### config.mk
export PLATFORM = ihp-sg13g2
export DESIGN_NAME = swc_alloc_port_client
export DESIGN_NICKNAME = d
export VERILOG_FILES = /design/src/rtl/swc_alloc_port_client.sv
export SDC_FILE = /design/constraint.sdc
export NUM_CORES = 1
export LEC_CHECK = 0
export BUFFER_PORTS_ARGS = -buffer_cell sg13g2_buf_2
export CAP_MARGIN = 20
export CORE_UTILIZATION = 52
export CTS_CLUSTER_DIAMETER = 50
export DETAILED_ROUTE_END_ITERATION = 10
export PLACE_DENSITY = 0.83
export SETUP_SLACK_MARGIN = 0.1
export SLEW_MARGIN = 20
export SYNTH_ARGS = -nofsm -noshare
export SYNTH_HDL_FRONTEND = slang
export SYNTH_SLANG_ARGS = --single-unit
### constraint.sdc
create_clock -name clk_i -period 1.95 [get_ports clk_i]
set_input_delay 0.0975 -clock clk_i [delete_from_list [all_inputs] [get_ports clk_i]]
set_output_delay 0.0975 -clock clk_i [all_outputs]
set_load 0.02 [all_outputs]
### src/rtl/swc_alloc_port_client.sv
// Requester-side engine for one allocator port: keeps one prefetched page ready
// and serialises buffered free / force-free / set-usecnt requests onto the port.
module swc_alloc_port_client #(
    parameter int unsigned g_page_addr_width = 10,
    parameter int unsigned g_usecnt_width    = 5,
    parameter int unsigned g_timeout_cycles  = 1023
) (
    input  logic                         clk_i,
    input  logic                         rst_i,
    output logic                         pg_valid_o,
    output logic [g_page_addr_width-1:0] pg_addr_o,
    input  logic                         pg_take_i,
    input  logic                         free_req_i,
    input  logic [g_page_addr_width-1:0] free_pgaddr_i,
    output logic                         free_busy_o,
    input  logic                         ffree_req_i,
    input  logic [g_page_addr_width-1:0] ffree_pgaddr_i,
    output logic                         ffree_busy_o,
    input  logic                         usecnt_req_i,
    input  logic [g_page_addr_width-1:0] usecnt_pgaddr_i,
    input  logic [g_usecnt_width-1:0]    usecnt_val_i,
    output logic                         usecnt_busy_o,
    output logic                         alloc_o,
    output logic                         free_o,
    output logic                         force_free_o,
    output logic                         set_usecnt_o,
    output logic [g_page_addr_width-1:0] pgaddr_free_o,
    output logic [g_page_addr_width-1:0] pgaddr_force_free_o,
    output logic [g_page_addr_width-1:0] pgaddr_usecnt_o,
    output logic [g_usecnt_width-1:0]    usecnt_o,
    input  logic                         done_i,
    input  logic [g_page_addr_width-1:0] pgaddr_alloc_i,
    input  logic                         nomem_i,
    output logic                         timeout_o
);

    localparam logic [0:0] StIdle = 1'b0;
    localparam logic [0:0] StReq  = 1'b1;

    localparam int unsigned     CntW   = $clog2(g_timeout_cycles + 1);
    localparam logic [CntW-1:0] CntMax = CntW'(g_timeout_cycles);

    logic [0:0]                   state_q;
    logic                         alloc_q, free_q, ffree_q, usecnt_q;
    logic                         pg_valid_q;
    logic [g_page_addr_width-1:0] pg_addr_q;
    logic                         free_busy_q, ffree_busy_q, usecnt_busy_q;
    logic [g_page_addr_width-1:0] free_addr_q, ffree_addr_q, usecnt_addr_q;
    logic [g_usecnt_width-1:0]    usecnt_val_q;
    logic [CntW-1:0]              cnt_q;
    logic [CntW-1:0]              cnt_inc;
    logic                         timeout_q;

    logic sel_ffree, sel_free, sel_usecnt, sel_alloc, sel_any;
    logic req_done;

    assign req_done = (state_q == StReq) && done_i;
    assign cnt_inc  = cnt_q + CntW'(1);
    assign sel_any  = sel_ffree | sel_free | sel_usecnt | sel_alloc;

    // Fixed priority: force_free > free > set_usecnt > alloc (alloc gated by nomem).
    always_comb begin
        sel_ffree  = 1'b0;
        sel_free   = 1'b0;
        sel_usecnt = 1'b0;
        sel_alloc  = 1'b0;
        if (state_q == StIdle) begin
            if (ffree_busy_q)                  sel_ffree  = 1'b1;
            else if (free_busy_q)              sel_free   = 1'b1;
            else if (usecnt_busy_q)            sel_usecnt = 1'b1;
            else if (!pg_valid_q && !nomem_i)  sel_alloc  = 1'b1;
        end
    end

    always_ff @(posedge clk_i) begin
        if (rst_i) begin
            state_q       <= StIdle;
            alloc_q       <= 1'b0;
            free_q        <= 1'b0;
            ffree_q       <= 1'b0;
            usecnt_q      <= 1'b0;
            pg_valid_q    <= 1'b0;
            pg_addr_q     <= '0;
            free_busy_q   <= 1'b0;
            ffree_busy_q  <= 1'b0;
            usecnt_busy_q <= 1'b0;
            free_addr_q   <= '0;
            ffree_addr_q  <= '0;
            usecnt_addr_q <= '0;
            usecnt_val_q  <= '0;
            cnt_q         <= '0;
            timeout_q     <= 1'b0;
        end else begin
            if (state_q == StIdle) begin
                if (sel_any) begin
                    state_q  <= StReq;
                    ffree_q  <= sel_ffree;
                    free_q   <= sel_free;
                    usecnt_q <= sel_usecnt;
                    alloc_q  <= sel_alloc;
                    cnt_q    <= '0;
                end
            end else if (done_i) begin
                state_q  <= StIdle;
                ffree_q  <= 1'b0;
                free_q   <= 1'b0;
                usecnt_q <= 1'b0;
                alloc_q  <= 1'b0;
            end else begin
                // Saturating counter; the request itself is never aborted.
                if (cnt_q != CntMax) cnt_q <= cnt_inc;
                if (cnt_inc == CntMax) timeout_q <= 1'b1;
            end

            if (ffree_busy_q) begin
                if (req_done && ffree_q) ffree_busy_q <= 1'b0;
            end else if (ffree_req_i) begin
                ffree_busy_q <= 1'b1;
                ffree_addr_q <= ffree_pgaddr_i;
            end

            if (free_busy_q) begin
                if (req_done && free_q) free_busy_q <= 1'b0;
            end else if (free_req_i) begin
                free_busy_q <= 1'b1;
                free_addr_q <= free_pgaddr_i;
            end

            if (usecnt_busy_q) begin
                if (req_done && usecnt_q) usecnt_busy_q <= 1'b0;
            end else if (usecnt_req_i) begin
                usecnt_busy_q <= 1'b1;
                usecnt_addr_q <= usecnt_pgaddr_i;
                usecnt_val_q  <= usecnt_val_i;
            end

            if (req_done && alloc_q) begin
                pg_valid_q <= 1'b1;
                pg_addr_q  <= pgaddr_alloc_i;
            end else if (pg_take_i && pg_valid_q) begin
                pg_valid_q <= 1'b0;
            end
        end
    end

    assign pg_valid_o          = pg_valid_q;
    assign pg_addr_o           = pg_addr_q;
    assign free_busy_o         = free_busy_q;
    assign ffree_busy_o        = ffree_busy_q;
    assign usecnt_busy_o       = usecnt_busy_q;
    assign alloc_o             = alloc_q;
    assign free_o              = free_q;
    assign force_free_o        = ffree_q;
    assign set_usecnt_o        = usecnt_q;
    assign pgaddr_free_o       = free_addr_q;
    assign pgaddr_force_free_o = ffree_addr_q;
    assign pgaddr_usecnt_o     = usecnt_addr_q;
    assign usecnt_o            = usecnt_val_q;
    assign timeout_o           = timeout_q;

endmodule

# Word level (Yosys, flattened, before mapping)
# Index checks and enable logic that the tools add are counted.
# classes
eq_ne,5
n_reduce_logical,17
bitwise,7
mux,41
add_sub_neg,1
# op_table
cell,count
$mux W10,4
$mux W1,37
$add A10 B1 Y10 const B,1
$eq A10 B10 Y1 const B,1
$ne A10 B10 Y1 const B,1
$reduce_and A2 Y1,4
$logic_and A1 B1 Y1,7
$reduce_and A3 Y1,2
$ne A2 B2 Y1 const B,2
$not A1 Y1,4
$reduce_bool A2 Y1,2
$or A1 B1 Y1,3
$logic_not A1 Y1,2
$ne A2 B1 Y1 const B,1
# totals
word_cells,87
regBits,65
out_inout_bits,54

# Depth between registers and ports, before layout
# depth
depth_word,10
depth_mapped,6

# Least setup slack after synthesis
# No wires, ideal clock.
# synth_timing
path_kind,register -> register
from,"register ffree_busy_q, in the netlist ffree_busy_o"
to,register cnt_q[2]
path_buffers,0
arrival_ns,0.877
stages_incl_launch_ff,5
slack_ns,0.934
path_cell_list,dfrbpq_1 -> or2_1 -> nor4_2 -> nor3_2 -> a221oi_1
# synth_between
elab_chain_cells,7
word_cells_on_any_way,13
cone_classes,mux (8); bitwise (3); reduce/logical (2)
# synth_lines
element,line,source
"start, declared",47,"logic free_busy_q, ffree_busy_q, usecnt_busy_q;"
"start signal, assigned",85,ffree_busy_q <= 1'b0;
"start signal, assigned",116,if (req_done && ffree_q) ffree_busy_q <= 1'b0;
"start signal, assigned",118,ffree_busy_q <= 1'b1;
$mux W1,68,if (ffree_busy_q) sel_ffree = 1'b1;
$mux W1,67,if (state_q == StIdle) begin
$or A1 B1 Y1 (2 in a row),59,assign sel_any = sel_ffree | sel_free | sel_usecnt | sel_alloc;
$or A1 B1 Y1 (*),59,
$reduce_bool A2 Y1 (no line) (*),--,
$reduce_and A3 Y1 (no line) (*),--,
"end signal, assigned",111,if (cnt_q != CntMax) cnt_q <= cnt_inc;
"end, declared",50,logic [CntW-1:0] cnt_q;
# Every way passes the cells marked *; elsewhere a longest branch is shown, timed or not.
# A chain may end at the register's enable or synchronous reset.

# Worst setup path after layout
# layout_timing
from,register state_q
to,register cnt_q[2]
# layout_between
elab_chain_cells,6
word_cells_on_any_way,12
cone_classes,eq/ne (2); mux (5); bitwise (3); reduce/logical (2)
# layout_lines
element,line,source
"start, declared",43,logic [0:0] state_q;
"start signal, assigned",77,state_q <= StIdle;
"start signal, assigned",96,state_q <= StReq;
"start signal, assigned",104,state_q <= StIdle;
$mux W1,67,
$or A1 B1 Y1 (3 in a row),59,
$reduce_bool A2 Y1 (no line),--,
$reduce_and A3 Y1 (no line),--,
# Several ways; a longest one is shown, not always the timed one.

==> results_dict.tcl <==
set metrics [dict create \
    status "finished with violations" \
    violations "max-fanout violations" \
    cts_max_level 4 \
    path_clk_slew_ns 0.03 \
    post-route-util_pct 81.1 \
    initial_core_util_pct 53.9 \
    dr.pass1.iters 4 \
    die-area_um2 18600 \
    cp-end-kind "flop" \
    ys_ff_latch 65 \
    grt_pass1_wl_um 19800 \
    fillers 380 \
    period_needed_ns 1.26 \
    synth.area.top_cells "dfrbpq_1, nand2_1, a21oi_1" \
    skew_ns 0.00247 \
    dpl.hpwl_um 8890 \
    boundaryPins 107 \
    critPathTopFamily "simple AND/OR/NAND/NOR gates" \
    cpPeakStageDelay_ns 0.30 \
    cts-root-buf "buf_4" \
    io_buffer_count 106 \
    vdd_drop_max_mv 4.77 \
    synthMuxAreaShare_pct 0 \
    avgRoutedWirePerCell_um 22.1 \
    area_delta_synth_final_pct 50.5 \
    worst_slew_pin_slew_ns 0.371 \
    rsz0062_at_grt "no" \
    clock_path_buffers 2 \
    clock.fmax_ghz 0.795 \
    track_usage_pct 9.65 \
    row_count 26 \
    cts_tree "done" \
    gp_congestion 0.575 \
    critPathMaxFanout 8 \
    drc 0 \
    grt-ovfl-total 0 \
    postRouteAntennaNets 0 \
    insertion_delay_ns 0.33 \
    die_h_um 136 \
    synth_comb_area_leader "simple AND/OR/NAND/NOR gates" \
    timing.rr.start "state_q" \
    drive_gt1_share_pct 22.0 \
    syn_area_um2 5340 \
    crit_slowest_cell "nor4_2" \
    cts_buffers 17 \
    synth_top_area_share_pct 59.7 \
    power_density_nw_per_um2 400 \
    synth_cell_types 25 \
    layout.cells.non_filler 573 \
    place_inst 493 \
    yosysTopAreaCell "dfrbpq_1" \
    crit_type "flop to flop" \
    whs_path_depth 4 \
    r2r-end "cnt_q[2]" \
    hp-start "nomem_i" \
    taps 0 \
    synthSimpleGateAreaFrac_pct 22.7 \
    grt_max_degree 17 \
    drv_fanout 1 \
    tns_ns 0 \
    power.leakage_nw 181 \
    yosysSeqAreaShare_pct 59.7 \
    n_antenna_cell 0 \
    nNetsFinal 613 \
    yosysWarningCount 1 \
    via_count 3003 \
    antenna_found_initial 0 \
    vias_per_cell 5.24 \
    setup_viol 0 \
    r2r_slack_ns 0.69 \
    core_area_um2 9910 \
    multiInputGateArea_um2 1970 \
    hp-class "input port to flop" \
    cp-start-kind "flop" \
    routed_wl_um 12700 \
    drv_slew 0 \
    crit_buf_inv 1 \
    synth_xor_area_share_pct 0 \
    slew_headroom_pct 85.2 \
    die_w_um 136 \
    layout_worst_path_cycle_share_pct 64.5 \
    worstPathRequired_ns 2.14 \
    hold_viol_final 0 \
    critPathArrivalTime_ns 1.44 \
    syn_inst 321 \
    hold_end "alloc_o" \
    first_global_vias 3033 \
    drt_iter0_markers 286 \
    avgSynthCellArea_um2 16.6 \
    synth_compound_area_share_pct 14.2 \
    worstPathCellList "or2_1 -> nor4_2 -> nor3_2 -> buf_1 -> a221oi_1" \
    reg2reg_depth 5 \
    regArea_um2 3180 \
    max-cap-violations 0 \
    cts.sinks 65 \
]
==> cell usage after synthesis, drive strengths merged <==
master,n
a21o,2
a21oi,62
a221oi,3
and2,3
and3,1
and4,1
buf,19
dfrbpq,65
inv,7
nand2,104
nand2b,7
nand3,5
nand3b,1
nand4,4
nor2,8
nor2b,4
nor3,3
nor4,3
o21ai,14
or2,1
or4,3
tiehi,1
==> worst max path at each step <==
stage | slack, ns | to | from | cells past startpoint
3_3_place_gp | 0.79 | cnt_q[2] | state_q | 5
4_1_cts | 0.69 | cnt_q[2] | state_q | 5
6_report | 0.69 | cnt_q[2] | state_q | 5
5_1_grt | 0.60 | cnt_q[2] | state_q | 5
3_5_place_dp | 0.72 | cnt_q[2] | state_q | 5
2_1_floorplan | 0.93 | cnt_q[2] | ffree_busy_o | 4
==> logic make-up after synthesis <==
| logic type | after synthesis |
|---|---|
| AO/OA/AOI/OAI | 81 |
| buffers and inverters | 26 |
| flip-flops | 65 |
| other | 1 |
| AND/OR/NAND/NOR | 148 |
==> state kept, by name, summed over array words and instances (netlist names), 5 cells and up <==
name                 count
cnt_q                   10
usecnt_o                 5
pgaddr_free_o           10
pg_addr_o               10
pgaddr_force_free_o     10
pgaddr_usecnt_o         10
==> placed cells by master (no fill, tap or decap), types with 8 or more instances in the layout <==
| cell type | count |
|---|---|
| tiehi | 65 |
| buf_1 | 21 |
| buf_8 | 16 |
| a21oi_1 | 62 |
| dlygate4sd3_1 | 48 |
| o21ai_1 | 14 |
| nand2_1 | 104 |
| dfrbpq_1 | 65 |
| buf_2 | 106 |
| nor2_1 | 8 |
| inv_1 | 22 |
==> worst min-delay path: cells and delay by family <==
kind | cells | cell delay [ns]
AOI/OAI and AO/OA | 1 | 0.06
buffers and inverters | 1 | 0.05
and+or+nand+nor | 2 | 0.09
==> layout make-up <==
type                    instances  share of cell area, %
clock inverters                15                   1.02
multi-input cells             229                   24.5
repair buffers                175                   23.6
clock buffers                  17                   4.88
flip-flops and latches         65                   39.6
tie cells                      65                   5.87
inverters                       7                  0.474
==> layer usage <==
| layer | track usage, % | wire [µm] | vias up |
|---|---|---|---|
| Metal1 | - | - | 1563 |
| Metal2 | 26.7 | 7140 | 1358 |
| Metal3 | 13.5 | 5130 | 82 |
| Metal4 | 0.0509 | 378 | 0 |
| Metal5 | 0 | 0 | - |
==> report_power, final <==
group / internal (mW) / total, mW / switching [mW]
combinational: 0.141 / 0.300 / 0.158
sequential: 1.87 / 1.90 / 0.0253
clock: 0.640 / 1.02 / 0.380
total: 2.65 / 3.22 / 0.563
==> per-stage QoR <==
stage | instance area [µm²] | total power, mW | worst slack [ns] | hold WS, ns
CTS | 8030 | 3.23 | 0.690 | 0.000287
finish | 8030 | 3.22 | 0.693 | 0.00551
global placement | 6780 | 2.14 | 0.786 | 0.267
detailed placement | 6780 | 2.15 | 0.724 | 0.271
global route | 8030 | 3.33 | 0.604 | 0.00574
floorplan | 5800 | 2.04 | 0.934 | 0.203
==> what timing repair did <==
| action | 4_1_cts | 5_1_grt |
|---|---|---|
| gates resized for setup | 0 | 0 |
| hold endpoints to repair | 47 | 0 |
| setup buffers | 0 | 0 |
| hold buffers | 48 | 0 |
(Power assumes the default switching activity.)
